$ cat config.mk
export PLATFORM = asap7
export DESIGN_NAME = jts16_trackball_emu
export DESIGN_NICKNAME = d
export VERILOG_FILES = /design/src/rtl/jts16_trackball_emu_pkg.sv /design/src/rtl/jts16_trackball_emu_axis.sv /design/src/rtl/jts16_trackball_emu.sv
export SDC_FILE = /design/constraint.sdc
export NUM_CORES = 1
export LEC_CHECK = 0
export BUFFER_PORTS_ARGS = -buffer_cell BUFx4_ASAP7_75t_R
export CAP_MARGIN = 25
export CELL_PAD_IN_SITES_DETAIL_PLACEMENT = 1
export CELL_PAD_IN_SITES_GLOBAL_PLACEMENT = 2
export CORE_UTILIZATION = 30
export CORNER = BC
export CTS_BUF_LIST = BUFx16f_ASAP7_75t_R
export CTS_CLUSTER_DIAMETER = 25
export DETAILED_ROUTE_END_ITERATION = 8
export GPL_ROUTABILITY_DRIVEN = 0
export HOLD_SLACK_MARGIN = 10.0
export PLACE_DENSITY_LB_ADDON = 0.1
export SYNTH_ARGS = -nofsm -noshare
export SYNTH_HDL_FRONTEND = slang
export SYNTH_SLANG_ARGS = --single-unit
$ cat constraint.sdc
# times in ps, capacitances in fF
create_clock -name clk -period 510 [get_ports clk]
set_input_delay 25.5 -clock clk [delete_from_list [all_inputs] [get_ports clk]]
set_output_delay 25.5 -clock clk [all_outputs]
set_load 2 [all_outputs]
$ cat src/rtl/jts16_trackball_emu_pkg.sv
// Shared constants and helpers for the System 16B trackball emulation.
// Optional feature macro: JTS16_TRACKBALL_DIGITAL_EN (digital joystick fallback).
package jts16_trackball_emu_pkg;

  localparam int TB_DEADZONE = 8;
  localparam int TB_SHIFT    = 3;
  localparam int TB_DIG_STEP = 8;
  localparam int TB_LINES    = 16;
  localparam int TB_W        = 12;

  localparam int TB_LCNT_W = $clog2(TB_LINES);

  localparam logic [TB_LCNT_W-1:0] TB_LINE_LAST = TB_LCNT_W'(TB_LINES - 1);
  localparam logic signed [7:0]    TB_DZ_POS    = 8'(TB_DEADZONE);
  localparam logic [TB_W-1:0]      TB_DIG_PLUS  = TB_W'(TB_DIG_STEP);
  localparam logic [TB_W-1:0]      TB_DIG_MINUS = TB_W'(-TB_DIG_STEP);

  // True while the stick sits inside the dead zone (|axis| < TB_DEADZONE)
  function automatic logic in_deadzone(input logic [7:0] axis);
    logic signed [7:0] s;
    s = axis;
    return (s < TB_DZ_POS) && (s > -TB_DZ_POS);
  endfunction

  // Scaled stick deflection, sign-extended to the counter width
  function automatic logic [TB_W-1:0] analog_delta(input logic [7:0] axis);
    logic signed [7:0] s;
    logic signed [7:0] sh;
    s  = axis;
    sh = s >>> TB_SHIFT;
    return {{(TB_W-8){sh[7]}}, sh};
  endfunction

endpackage

$ cat src/rtl/jts16_trackball_emu_axis.sv
// One trackball axis: position counter, dead-zone / digital source mux and adder.
// Optional feature macro: JTS16_TRACKBALL_DIGITAL_EN (digital joystick fallback).
module jts16_trackball_axis
  import jts16_trackball_emu_pkg::*;
(
  input  logic            clk,
  input  logic            rst,
  input  logic            strobe,
  input  logic [7:0]      axis,
  input  logic            plus,
  input  logic            minus,
  output logic [TB_W-1:0] count
);

  logic [TB_W-1:0] delta;

`ifndef JTS16_TRACKBALL_DIGITAL_EN
  logic unused_dig;
  assign unused_dig = plus ^ minus;
`endif

  // Pick the step: analogue outside the dead zone, otherwise the digital buttons
  always_comb begin
    delta = '0;
    if (!in_deadzone(axis)) begin
      delta = analog_delta(axis);
    end else begin
`ifdef JTS16_TRACKBALL_DIGITAL_EN
      case ({plus, minus})
        2'b10:   delta = TB_DIG_PLUS;
        2'b01:   delta = TB_DIG_MINUS;
        default: delta = '0;
      endcase
`else
      delta = '0;
`endif
    end
  end

  // Integrate the step on each update strobe; wraps modulo 2^TB_W
  always_ff @(posedge clk or posedge rst) begin
    if (rst)
      count <= '0;
    else if (strobe)
      count <= count + delta;
  end

endmodule

$ cat src/rtl/jts16_trackball_emu.sv
// Eight trackball/dial position counters for four players, driven by analogue
// sticks and digital joysticks, updated once every TB_LINES video lines.
// Optional feature macro: JTS16_TRACKBALL_DIGITAL_EN (digital joystick fallback).
module jts16_trackball_emu
  import jts16_trackball_emu_pkg::*;
(
  input  logic            clk,
  input  logic            rst,
  input  logic            LHBL,
  input  logic            right_en,
  input  logic [7:0]      joystick1,
  input  logic [7:0]      joystick2,
  input  logic [7:0]      joystick3,
  input  logic [7:0]      joystick4,
  input  logic [15:0]     joyana1,
  input  logic [15:0]     joyana2,
  input  logic [15:0]     joyana3,
  input  logic [15:0]     joyana4,
  input  logic [15:0]     joyana1b,
  input  logic [15:0]     joyana2b,
  output logic [TB_W-1:0] trackball0,
  output logic [TB_W-1:0] trackball1,
  output logic [TB_W-1:0] trackball2,
  output logic [TB_W-1:0] trackball3,
  output logic [TB_W-1:0] trackball4,
  output logic [TB_W-1:0] trackball5,
  output logic [TB_W-1:0] trackball6,
  output logic [TB_W-1:0] trackball7
);

  logic                 LHBL_l;
  logic [TB_LCNT_W-1:0] line_cnt;
  logic                 tick;
  logic                 strobe;
  logic [15:0]          ana [4];
  logic [7:0]           joy [4];
  logic [TB_W-1:0]      cnt [8];
  logic                 unused_joy;

  assign unused_joy = ^{joystick1[7:4], joystick2[7:4], joystick3[7:4], joystick4[7:4]};

  assign tick   = LHBL_l & ~LHBL;
  assign strobe = tick && (line_cnt == TB_LINE_LAST);

  // Remember last LHBL so a falling edge can be spotted
  always_ff @(posedge clk or posedge rst) begin
    if (rst)
      LHBL_l <= 1'b1;
    else
      LHBL_l <= LHBL;
  end

  // Count lines; the natural wrap of the counter gives the 16-line frame
  always_ff @(posedge clk or posedge rst) begin
    if (rst)
      line_cnt <= '0;
    else if (tick)
      line_cnt <= line_cnt + 1'b1;
  end

  // Choose each player's analogue source; only players 1/2 have right sticks
  always_comb begin
    ana[0] = right_en ? joyana1b : joyana1;
    ana[1] = right_en ? joyana2b : joyana2;
    ana[2] = joyana3;
    ana[3] = joyana4;
    joy[0] = joystick1;
    joy[1] = joystick2;
    joy[2] = joystick3;
    joy[3] = joystick4;
  end

  for (genvar p = 0; p < 4; p++) begin : g_player
    jts16_trackball_axis u_x (
      .clk    (clk),
      .rst    (rst),
      .strobe (strobe),
      .axis   (ana[p][7:0]),
      .plus   (joy[p][0]),
      .minus  (joy[p][1]),
      .count  (cnt[2*p])
    );
    jts16_trackball_axis u_y (
      .clk    (clk),
      .rst    (rst),
      .strobe (strobe),
      .axis   (ana[p][15:8]),
      .plus   (joy[p][2]),
      .minus  (joy[p][3]),
      .count  (cnt[2*p+1])
    );
  end

  assign trackball0 = cnt[0];
  assign trackball1 = cnt[1];
  assign trackball2 = cnt[2];
  assign trackball3 = cnt[3];
  assign trackball4 = cnt[4];
  assign trackball5 = cnt[5];
  assign trackball6 = cnt[6];
  assign trackball7 = cnt[7];

endmodule

$ cat asap7_excerpts/config.mk
# Some lines of asap7/config.mk
# A value set with ?= is a default, which the design's own settings replace.
export DONT_USE_CELLS          = *x1p*_ASAP7* *xp*_ASAP7*
export DONT_USE_CELLS          += SDF* ICG*
export PLACE_DENSITY ?= 0.60
export MIN_ROUTING_LAYER       ?= M2
export MIN_CLK_ROUTING_LAYER   ?= M4
export MAX_ROUTING_LAYER       ?= M7
$ cat asap7_excerpts/tech.lef
# Some lines of asap7/lef/asap7_tech_1x_201209.lef
LAYER M1
  TYPE ROUTING ;
  DIRECTION VERTICAL ;
  PITCH 0.036 ;
  WIDTH 0.018 ;
END M1
LAYER M2
  TYPE ROUTING ;
  DIRECTION HORIZONTAL ;
  WIDTH 0.018 ;
  PITCH 0.045 0.036 ;
END M2
LAYER M3
  TYPE ROUTING ;
  DIRECTION VERTICAL ;
  PITCH 0.036 ;
  WIDTH 0.018 ;
END M3
LAYER M4
  TYPE ROUTING ;
  DIRECTION HORIZONTAL ;
  PITCH 0.048 ;
  WIDTH 0.024 ;
END M4
LAYER M5
  TYPE ROUTING ;
  DIRECTION VERTICAL ;
  PITCH 0.048 ;
  WIDTH 0.024 ;
END M5
LAYER M6
  TYPE ROUTING ;
  DIRECTION HORIZONTAL ;
  PITCH 0.064 ;
  WIDTH 0.032 ;
END M6
LAYER M7
  TYPE ROUTING ;
  DIRECTION VERTICAL ;
  PITCH 0.064 ;
  WIDTH 0.032 ;
  TYPE ROUTING ;
  DIRECTION VERTICAL ;
END M7
# Some lines of asap7/lef/asap7sc7p5t_28_R_1x_220121a.lef
SITE asap7sc7p5t
  CLASS CORE ;
  SIZE 0.054 BY 0.270 ;
END asap7sc7p5t
$ cat asap7_excerpts/setRC.tcl
# Some lines of asap7/setRC.tcl
# kohm/um and fF/um, for estimates until the routed wires are extracted.
set_layer_rc -layer M2 -resistance 4.62311E-02 -capacitance 1.84542E-01
set_layer_rc -layer M3 -resistance 3.63251E-02 -capacitance 1.53955E-01
set_layer_rc -layer M4 -resistance 2.03083E-02 -capacitance 1.89434E-01
set_layer_rc -layer M5 -resistance 1.93005E-02 -capacitance 1.71593E-01
set_layer_rc -layer M6 -resistance 1.18619E-02 -capacitance 1.76146E-01
set_layer_rc -layer M7 -resistance 1.25311E-02 -capacitance 1.47030E-01
set_wire_rc -signal -resistance 3.23151E-02 -capacitance 1.73323E-01
set_wire_rc -clock -resistance 5.13971E-02 -capacitance 1.44549E-01
$ cat asap7_excerpts/cells.lib
/* Parts of the Liberty data used for synthesis and timing (excerpt, values as in the source).
   Cells: for some kinds of gate, the type with the most instances after synthesis. It also covers
   part of the worst setup path after layout. Delay tables are given for some arcs of that path.
   Further tables are examples, with their first few index points only. Units and nominal
   conditions, the same in each file, are given once. Other cells, attributes and tables are
   omitted. */
/* asap7/lib/NLDM/asap7sc7p5t_AO_RVT_FF_nldm_211120.lib.gz */
library (asap7sc7p5t_AO_RVT_FF_nldm_211120) {
  delay_model : table_lookup;
  capacitive_load_unit (1,ff);
  leakage_power_unit : "1pW";
  time_unit : "1ps";
  voltage_unit : "1V";
  nom_temperature : 0;
  nom_voltage : 0.77;
  operating_conditions (PVT_0P77V_0C) {
    process : 1;
    temperature : 0;
    voltage : 0.77;
  }
  cell (AO21x1_ASAP7_75t_R) {
    area : 0.08748;
    leakage_power () {
      value : 82.0151;
    }
    pin (Y) {
      direction : output;
      function : "(A1 * A2) + (B)";
    }
    pin (A1) {
      direction : input;
      capacitance : 0.620008;
      rise_capacitance : 0.620008;
      fall_capacitance : 0.611597;
    }
    pin (A2) {
      direction : input;
      capacitance : 0.634173;
      rise_capacitance : 0.634173;
      fall_capacitance : 0.634001;
    }
    pin (B) {
      direction : input;
      capacitance : 0.634463;
      rise_capacitance : 0.626818;
      fall_capacitance : 0.634463;
    }
  }
}
/* asap7/lib/NLDM/asap7sc7p5t_INVBUF_RVT_FF_nldm_220122.lib.gz */
library (asap7sc7p5t_INVBUF_RVT_FF_nldm_211120) {
  cell (INVx1_ASAP7_75t_R) {
    area : 0.04374;
    leakage_power () {
      value : 32.6162;
    }
    pin (Y) {
      direction : output;
      function : "!A";
    }
    pin (A) {
      direction : input;
      capacitance : 0.683716;
      rise_capacitance : 0.683678;
      fall_capacitance : 0.683716;
    }
  }
}
/* asap7/lib/NLDM/asap7sc7p5t_OA_RVT_FF_nldm_211120.lib.gz */
library (asap7sc7p5t_OA_RVT_FF_nldm_211120) {
  lu_table_template (delay_template_7x7_x1) {
    variable_1 : input_net_transition;
    variable_2 : total_output_net_capacitance;
  }
  cell (OA21x2_ASAP7_75t_R) {
    area : 0.10206;
    pin (Y) {
      direction : output;
      function : "(A1 * B) + (A2 * B)";
      timing () {
        related_pin : "A2";
        timing_sense : positive_unate;
        timing_type : combinational;
        cell_fall (delay_template_7x7_x1) {
          index_1 ("5, 10, 20, 40, 80, 160, 320");
          index_2 ("1.44, 2.88, 5.76, 11.52, 23.04, 46.08, 92.16");
          values ( \
            "16.8908, 19.3758, 23.4994, 30.7403, 44.3639, 71.1847, 124.669", \
            "18.2879, 20.7219, 24.8418, 32.0861, 45.7278, 72.5619, 126.048", \
            "21.2878, 23.7336, 27.8441, 35.063, 48.6815, 75.5031, 128.989", \
            "25.9783, 28.526, 32.736, 40.0696, 53.6931, 80.4713, 133.941", \
            "32.7493, 35.4234, 39.6951, 47.078, 60.8561, 87.7316, 141.215", \
            "42.1868, 45.1017, 49.6483, 57.189, 70.8879, 97.8209, 151.503", \
            "55.9443, 59.1944, 64.178, 72.1613, 86.1501, 112.922, 166.247" \
          );
        }
      }
    }
    pin (A1) {
      direction : input;
      capacitance : 0.618357;
      rise_capacitance : 0.61012;
      fall_capacitance : 0.618357;
    }
    pin (A2) {
      direction : input;
      capacitance : 0.64849;
      rise_capacitance : 0.64849;
      fall_capacitance : 0.648421;
    }
    pin (B) {
      direction : input;
      capacitance : 0.636321;
      rise_capacitance : 0.636321;
      fall_capacitance : 0.629252;
    }
  }
}
/* asap7/lib/NLDM/asap7sc7p5t_SIMPLE_RVT_FF_nldm_211120.lib.gz */
library (asap7sc7p5t_SIMPLE_RVT_FF_nldm_250407) {
  lu_table_template (delay_template_7x7) {
    variable_1 : input_net_transition;
    variable_2 : total_output_net_capacitance;
  }
  power_lut_template (power_template_7x7) {
    variable_1 : input_transition_time;
    variable_2 : total_output_net_capacitance;
  }
  cell (AND2x2_ASAP7_75t_R) {
    area : 0.08748;
    cell_leakage_power : 91.3895;
    leakage_power () {
      value : 91.3895;
    }
    pin (Y) {
      direction : output;
      function : "(A * B)";
    }
    pin (A) {
      direction : input;
      capacitance : 0.565527;
      rise_capacitance : 0.565527;
      fall_capacitance : 0.554236;
    }
    pin (B) {
      direction : input;
      capacitance : 0.577011;
      rise_capacitance : 0.576139;
      fall_capacitance : 0.577011;
    }
  }
  cell (OR3x1_ASAP7_75t_R) {
    area : 0.08748;
    pin (Y) {
      direction : output;
      function : "(A) + (B) + (C)";
      timing () {
        related_pin : "B";
        timing_sense : positive_unate;
        timing_type : combinational;
        cell_fall (delay_template_7x7) {
          index_1 ("5, 10, 20, 40, 80, 160, 320");
          index_2 ("0.72, 1.44, 2.88, 5.76, 11.52, 23.04, 46.08");
          values ( \
            "19.2169, 21.7814, 26.0397, 33.4254, 47.1044, 73.8192, 127.044", \
            "20.2748, 22.8326, 27.0857, 34.4821, 48.1633, 74.8882, 128.115", \
            "22.4748, 25.0305, 29.2927, 36.6892, 50.3726, 77.0935, 130.352", \
            "25.9875, 28.6273, 33.0291, 40.5594, 54.3197, 81.0686, 134.302", \
            "31.447, 34.216, 38.7115, 46.3394, 60.2711, 87.1582, 140.417", \
            "40.3625, 43.3191, 47.9924, 55.8124, 69.782, 96.7108, 150.181", \
            "54.7927, 58.0733, 63.2417, 71.4313, 85.6963, 112.686, 165.906" \
          );
        }
      }
    }
    pin (A) {
      direction : input;
      capacitance : 0.653695;
      rise_capacitance : 0.653695;
      fall_capacitance : 0.652467;
    }
    pin (B) {
      direction : input;
      capacitance : 0.613187;
      rise_capacitance : 0.60146;
      fall_capacitance : 0.613187;
    }
    pin (C) {
      direction : input;
      capacitance : 0.646268;
      rise_capacitance : 0.633163;
      fall_capacitance : 0.646268;
    }
  }
  cell (XNOR2x2_ASAP7_75t_R) {
    area : 0.16038;
    cell_leakage_power : 154.365;
    leakage_power () {
      value : 154.365;
    }
    pin (Y) {
      direction : output;
      function : "(A * B) + (!A * !B)";
      timing () {
        related_pin : "B";
        timing_sense : non_unate;
        timing_type : combinational;
        cell_rise (delay_template_7x7) {
          index_1 ("5, 10, 20, 40, 80, 160, 320");
          index_2 ("1.44, 2.88, 5.76, 11.52, 23.04, 46.08, 92.16");
          values ( \
            "20.2804, 22.5535, 26.6155, 34.3538, 49.5949, 79.9903, 140.713", \
            "21.748, 24.0141, 28.081, 35.8203, 51.0566, 81.4498, 142.173", \
            "24.3823, 26.647, 30.717, 38.4573, 53.7024, 84.1071, 144.818", \
            "27.984, 30.251, 34.3231, 42.0639, 57.2969, 87.6904, 148.423", \
            "33.1852, 35.4639, 39.5367, 47.2814, 62.5536, 92.9038, 153.617", \
            "40.6356, 42.9341, 47.0218, 54.7773, 70.0252, 100.459, 161.107", \
            "51.6216, 53.9281, 58.0407, 65.8239, 81.1063, 111.496, 172.279" \
          );
        }
      }
      internal_power () {
        related_pin : "B";
        rise_power (power_template_7x7) {
          index_1 ("5, 10, 20");
          index_2 ("1.44, 2.88");
          values ( \
            "1.28126, 1.30148", \
            "1.26902, 1.28803", \
            "1.2616, 1.28099" \
          );
        }
      }
    }
    pin (A) {
      direction : input;
      capacitance : 1.08224;
      rise_capacitance : 1.07583;
      fall_capacitance : 1.08224;
    }
    pin (B) {
      direction : input;
      capacitance : 1.01434;
      rise_capacitance : 1.01434;
      fall_capacitance : 0.918217;
    }
  }
}
/* asap7/lib/NLDM/asap7sc7p5t_SEQ_RVT_FF_nldm_220123.lib */
library (asap7sc7p5t_SEQ_RVT_FF_nldm_220123) {
  power_lut_template (passive_power_template_7x1) {
    variable_1 : input_transition_time;
  }
  cell (DFFASRHQNx1_ASAP7_75t_R) {
    area : 0.37908;
    leakage_power () {
      value : 190.671;
    }
    pin (QN) {
      direction : output;
      function : "IQN";
    }
    pin (CLK) {
      direction : input;
      capacitance : 0.503152;
      rise_capacitance : 0.503152;
      fall_capacitance : 0.502958;
      internal_power () {
        when : "(!D * !RESETN * !SETN * !QN)";
        rise_power (passive_power_template_7x1) {
          index_1 ("5, 10");
          values ( \
            "0.3345, 0.32966" \
          );
        }
      }
    }
    pin (D) {
      direction : input;
      capacitance : 0.623429;
      rise_capacitance : 0.623429;
      fall_capacitance : 0.620511;
    }
    pin (RESETN) {
      direction : input;
      capacitance : 0.802909;
      rise_capacitance : 0.802909;
      fall_capacitance : 0.800303;
    }
    pin (SETN) {
      direction : input;
      capacitance : 1.16446;
      rise_capacitance : 1.16211;
      fall_capacitance : 1.16446;
    }
    ff (IQN,IQNN) {
      clear : "!SETN";
      clocked_on : "CLK";
      next_state : "!D";
      preset : "!RESETN";
    }
  }
}
* Word level (Yosys, flattened, before mapping) *
Index checks and enable logic that the tools add are counted.

word-level totals
  bits of input ports = 132
  register bits = 101

operators by class
  bitwise logic cells = 2
  order comparisons = 16
  equality and inequality tests = 1
  muxes and demuxes = 10
  add/subtract/negate cells = 9
  reduce and logical (&&, ||, !) cells = 9

operator list
  cell                                                                           number
  12-bit adder                                                                   8
  12-bit two-way mux                                                             8
  8-bit by 4-bit > comparator with 1-bit output (second input constant)          8
  8-bit by 5-bit less-than comparator with 1-bit output (second input constant)  8
  16-bit two-way mux                                                             2
  1-bit logical AND                                                              9
  4-bit by 1-bit adder with 4-bit output (second input constant)                 1
  4-bit equality test (second input constant)                                    1
  1-bit AND                                                                      1
  1-bit inverter                                                                 1

* Logic depth before layout (Yosys ltp) *
  word-level depth = 5
  gate-level depth with buffers = 17
  mapped depth without buffers = 15

* Hierarchy *
From an unflattened synthesis, not the netlist that was laid out.

unflattened totals
  cell total of the unflattened synthesis = 1,119
  area total of the unflattened synthesis = 144.123 um^2

modules (own cells, without submodules)
  module                cells an instance  seq. area each (um^2)  area each (um^2)  times used
  jts16_trackball_axis  129                4.549                  16.854            8
  jts16_trackball_emu   87                 1.895                  9.287             1

* Worst setup path before layout *
Ideal clock, no wire load.

  path type = input to register
  start point = input port right_en
  end point = register g_player[1].u_x.count[10]
  slack = 130.8 ps
  data arrival time = 364.5 ps
  stages on the path = 17
  library setup time = 14.7 ps
  cells stage by stage = BUFx6f > BUFx3 > BUFx3 > OR4x1 > AND5x1 > BUFx3 > OR2x2 > FAx1 > INVx1 > OR2x2 > MAJx2 > OA22x2 > OA21x2 > OA21x2 > OR4x1 > AO21x1 > XNOR2x2

between the ends
  cells in the longest elaborated chain, start to end = 5
  elaborated cells between the ends (all ways) = 6
  classes of those cells = add/sub (1); order compare (2); mux (2); reduce/logical (1)

ends and longest elaborated chain
  element                                                                                                                 RTL line                        text
  start: declaration                                                                                                      jts16_trackball_emu.sv:10       input logic right_en,
  16-bit two-way mux *                                                                                                    jts16_trackball_emu.sv:64       ana[1] = right_en ? joyana2b : joyana2;
  8-bit by 5-bit less-than comparator with 1-bit output or 8-bit by 4-bit > comparator with 1-bit output (tied branches)  jts16_trackball_emu_pkg.sv:22   return (s < TB_DZ_POS) && (s > -TB_DZ_POS);
  1-bit logical AND                                                                                                       jts16_trackball_emu_pkg.sv:22
  12-bit two-way mux *                                                                                                    jts16_trackball_emu_axis.sv:25  if (!in_deadzone(axis)) begin
  12-bit adder *                                                                                                          jts16_trackball_emu_axis.sv:45  count <= count + delta;
  end signal: assignment                                                                                                  jts16_trackball_emu_axis.sv:45
  end: declaration                                                                                                        jts16_trackball_emu_axis.sv:12  output logic [TB_W-1:0] count

Mark *: on every way between the ends. The rest lies on a longest branch, timed or not.
A chain may end at the register's enable or synchronous reset.

* Final worst setup path *
  start point = input port right_en
  end point = register g_player[1].u_y.count[10]

between the ends
  cells in the longest elaborated chain, start to end = 5
  elaborated cells between the ends (all ways) = 6
  classes of those cells = add/sub (1); order compare (2); mux (2); reduce/logical (1)

ends and longest elaborated chain
  element                                                                                                                 RTL line
  16-bit two-way mux *                                                                                                    jts16_trackball_emu.sv:64
  8-bit by 5-bit less-than comparator with 1-bit output or 8-bit by 4-bit > comparator with 1-bit output (tied branches)  jts16_trackball_emu_pkg.sv:22
  1-bit logical AND                                                                                                       jts16_trackball_emu_pkg.sv:22
  12-bit two-way mux *                                                                                                    jts16_trackball_emu_axis.sv:25
  12-bit adder *                                                                                                          jts16_trackball_emu_axis.sv:45
  end signal: assignment                                                                                                  jts16_trackball_emu_axis.sv:45
  end: declaration                                                                                                        jts16_trackball_emu_axis.sv:12

Marked as above.

* Cells and area after synthesis, for the excerpt's cell types *
cells by type
  library cell                   number  area of all instances (um^2)
  INVx1                          134     5.861
  XNOR2x2                        107     17.161
  DFFASRHQNx1                    101     38.287
  AND2x2                         70      6.124
  AO21x1                         69      6.036
  OR3x1                          66      5.774
  OA21x2                         50      5.103
  types not in the excerpt (34)  364     39.453
  all cells                      961     123.799

* Slew, load and delay along the final worst setup path *
Loads are pin plus wire capacitance. Wire resistance can move a delay away from a plain table lookup.

start of the path
  path type = input to register
  arrival at the input port = 25.5 ps

arc by arc
  library cell  pins    edge in and out  wire delay to the input (ps)  input transition (ps)  output load (fF)  cell delay (ps)
  BUFx4         A->Y    rise->rise       0.0                           0.1                    24.05             30.1
  INVx1         A->Y    rise->fall       2.7                           44.9                   1.47              13.5
  BUFx3         A->Y    fall->fall       0.1                           17.1                   17.20             26.8
  AO33x2        B2->Y   fall->fall       5.5                           38.6                   0.72              37.0
  AND4x1        A->Y    fall->fall       0.1                           9.3                    10.21             32.4
  OR3x1         B->Y    fall->fall       2.3                           57.3                   2.39              33.9
  FAx1          B->CON  fall->rise       0.2                           18.1                   3.00              30.7
  INVx1         A->Y    rise->fall       0.3                           50.6                   2.03              16.4
  OR2x2         A->Y    fall->fall       0.2                           21.5                   1.15              19.8
  MAJx2         C->Y    fall->fall       0.1                           8.2                    0.66              18.9
  OA22x2        B1->Y   fall->fall       0.0                           7.2                    4.02              23.4
  OA21x2        A1->Y   fall->fall       0.4                           16.6                   0.72              18.3
  OA21x2        A2->Y   fall->fall       0.1                           6.3                    3.57              20.6
  AND5x1        E->Y    fall->fall       0.4                           14.5                   0.69              20.3
  OA21x2        A2->Y   fall->fall       0.0                           7.7                    1.00              16.9
  XNOR2x2       B->Y    fall->rise       0.1                           9.6                    0.65              20.4

at the end point
  data arrival time = 417.3 ps
  data required time = 533.9 ps
  slack = 116.6 ps

==> impl_metrics.tcl <==
set metrics [dict create \
    status "finished, final reports clean" \
    pre_cts_ws_ps 79.45 \
    core_area_um2 404.6 \
    p_leak_uw 0.09458 \
    final_layout_size_suffix_gt1_share_pct 43.38 \
    register_area_um2 38.29 \
    synth.avg_cell_area_um2 0.1288 \
    fmax_mhz 2542 \
    maxSlewViolCount 0 \
    dieWidth_um 22.31 \
    grt_pass1_vias 9125 \
    cp_slowest_cell "AO33x2" \
    overflow 0 \
    grt_usage_pct 7.440 \
    ys_seq_area_share_pct 30.93 \
    fillers 2481 \
    synth_area_leaders "DFFASRHQNx1, XNOR2x2, AND2x2" \
    hold_viol_final 0 \
    die_height_um 22.31 \
    finalSetupTns_ps 0 \
    layout.nets 1375 \
    dp_cells 1368 \
    syn_area_um2 123.8 \
    area_growth_pct 24.26 \
    setup_slack_ps 116.6 \
    cts.htree.levels 3 \
    drc_errors 0 \
    synth_compound_area_share_pct 17.55 \
    start_util_pct 30.60 \
    vias 9381 \
    cp.required_ps 534 \
    slew_headroom_pct 33.61 \
    antenna_cells 0 \
    io_pins 228 \
    cts.path.max_buffers 2 \
    timing.final.crit_share_pct 77.14 \
    cts_resized 0 \
    num_rows 74 \
    routed_via_density 6.768 \
    synth_fa_ha_area_share_pct 3.133 \
    antenna_left 0 \
    finalSetupViolCount 0 \
    skew_ps 6.041 \
    synth.most_common_cell "INVx1" \
    crit_fanout 29 \
    synth.distinct_cells 41 \
    max-cap-violations 0 \
    worst_pin_slew_ps 212.5 \
    cts_sinks 101 \
    cts_root_buf "BUFx16f" \
    routed_wl_um 3051 \
    irDropWorstVdd_uv 4539 \
    crit_type "in2reg" \
    multi_input_area_um2 76.40 \
    synth_comb_area_leader "simple AND/OR/NAND/NOR gates" \
    crit_path_max_incr_delay_ps 37 \
    crit_family "compound AO/OA/AOI/OAI gates" \
    synth-simple-area-share_pct 25.38 \
    rsz0062_at_grt "false" \
    layout_min_cycle_time_ps 393.4 \
    wl_per_cell_um 2.201 \
    synth-xor-area-share_pct 15.60 \
    p_per_area_nw_per_um2 14330 \
    path_buf_inv 4 \
    yosysTopAreaCellShare_pct 30.93 \
    port_buffers 195 \
    syn_inst 961 \
    clk_pin_slew_ps 12 \
    place.detailed.hpwl_um 2305 \
    fin_cells 1386 \
    worst_setup_path_end_kind "register" \
    path_cells "BUFx4, INVx1, BUFx3, AO33x2, AND4x1, OR3x1, FAx1, INVx1, OR2x2, MAJx2, OA22x2, OA21x2, OA21x2, AND5x1, OA21x2, XNOR2x2" \
    crit_path_frequent_cell "OA21x2" \
    first_pass_iters 4 \
    drt-initial-drc-count 237 \
    cp.arrival_ps 417 \
    async_flop_share_pct 100.0 \
    die-area_um2 497.9 \
    cp-start-kind "primary input" \
    min_path_type "in2reg" \
    hold_ws_ps 14.30 \
    grt_pass1_wl_um 4781 \
    ys_seq_elements 101 \
    netlist_top_cells_count "INVx1, XNOR2x2, DFFASRHQNx1" \
    synth_flop_cell "DFFASRHQNx1" \
    cts_tree "done" \
    yosysTopAreaCell "DFFASRHQNx1" \
    worstSkewPairLatency_ps 43 \
    cts-buffers-inserted 9 \
    grt_max_degree 56 \
    ys_warn_count 1 \
]
-- worst paths after layout --
path,start,to,slack [ps],depth (start not counted)
min in group asynchronous,rst,g_player[0].u_y.count[11],25,2
min reg2reg,g_player[0].u_x.count[11],g_player[0].u_x.count[11],40,1
max in group asynchronous,rst,LHBL_l,404,2
max,right_en,g_player[1].u_y.count[10],117,16
min,LHBL,LHBL_l,14,3
max reg2reg,g_player[2].u_y.count[0],g_player[2].u_y.count[9],183,12
-- cell type report --
type                            count  area share (%)
Multi-Input combinational cell    684           49.66
Sequential cell                   101           24.89
Timing Repair Buffer              202           13.35
Inverter                          134           3.820
Tie cell                          101           2.872
Tap cell                          148           2.805
Clock buffer                        9           1.877
Clock inverter                      7          0.7203
-- state kept, by name, indices dropped and copies added, names as in the netlist --
name / cells
g_player.u_x.count: 48
line_cnt: 4
LHBL_l: 1
g_player.u_y.count: 48
-- power by group --
part / leakage, uW / switching [uW] / internal (uW)
logic: 0.0792 / 497 / 715
registers: 0.0120 / 203 / 479
clock network: 0.00347 / 140 / 170
-- cells in the final DEF, fill, tap and decap left out, types with 4 or more instances in the layout --
master and n:
AO221x1 4, NAND2x1 41, OR2x2 30, AND5x1 12
INVx1 133, OAI21x1 8, OA211x2 15, XOR2x2 8
NOR2x1 23, MAJx2 14, AO32x1 6, AND4x1 21
OR3x1 66, OA21x2 50, OA22x2 11, OR4x1 31
AO22x1 4, OR5x1 10, AOI21x1 24, BUFx4 195
FAx1 10, TIEHIx1 101, AND3x1 27, XNOR2x2 107
BUFx3 4, AND2x2 70, DFFASRHQNx1 101, BUFx16f 9
XNOR2x1 5, AO21x1 69
-- metal layers --
metal  GRT usage [%]  vias to the layer above  wire (um)  part of all wire, %
M7                 0                        -          0                    0
M1                 -                     3676          -                    -
M4             2.634                      116        185                  6.1
M6                 0                        0          0                    0
M5             2.413                        0        117                  3.8
M2             17.15                     5266       1315                   43
M3             14.28                      323       1432                   47
-- cell families (layout without fill, tap and decap cells) --
logic type                 Yosys count  after routing
adders and majority gates           24             24
DFF                                101            101
xor gates and xnor gates           120            120
buffers and inverters              175            352
other                                1            101
AOI/OAI and AO/OA                  201            201
and+or+nand+nor                    339            339
-- metrics by stage --
stage | util [%] | area (um^2) | total power (uW)
after floorplan | - | 128.2 | 1579
after CTS | 38.02 | 153.8 | 2234
after global placement | 37.00 | 149.7 | 1914
final | 38.02 | 153.8 | 2205
after global routing | 38.02 | 153.8 | 2298
after detailed placement | 37.00 | 149.7 | 1917
-- worst min-delay path: stages --
cell and delay [ps]:
BUFx2 11, BUFx4 19, BUFx2 13
-- what timing repair did --
| item | CTS | global route |
|---|---|---|
| setup buffers | 0 | 0 |
| hold buffers | 2 | 0 |
| endpoints found under the hold margin | 2 | 0 |
Note: power is estimated with default switching activity, not from simulation.
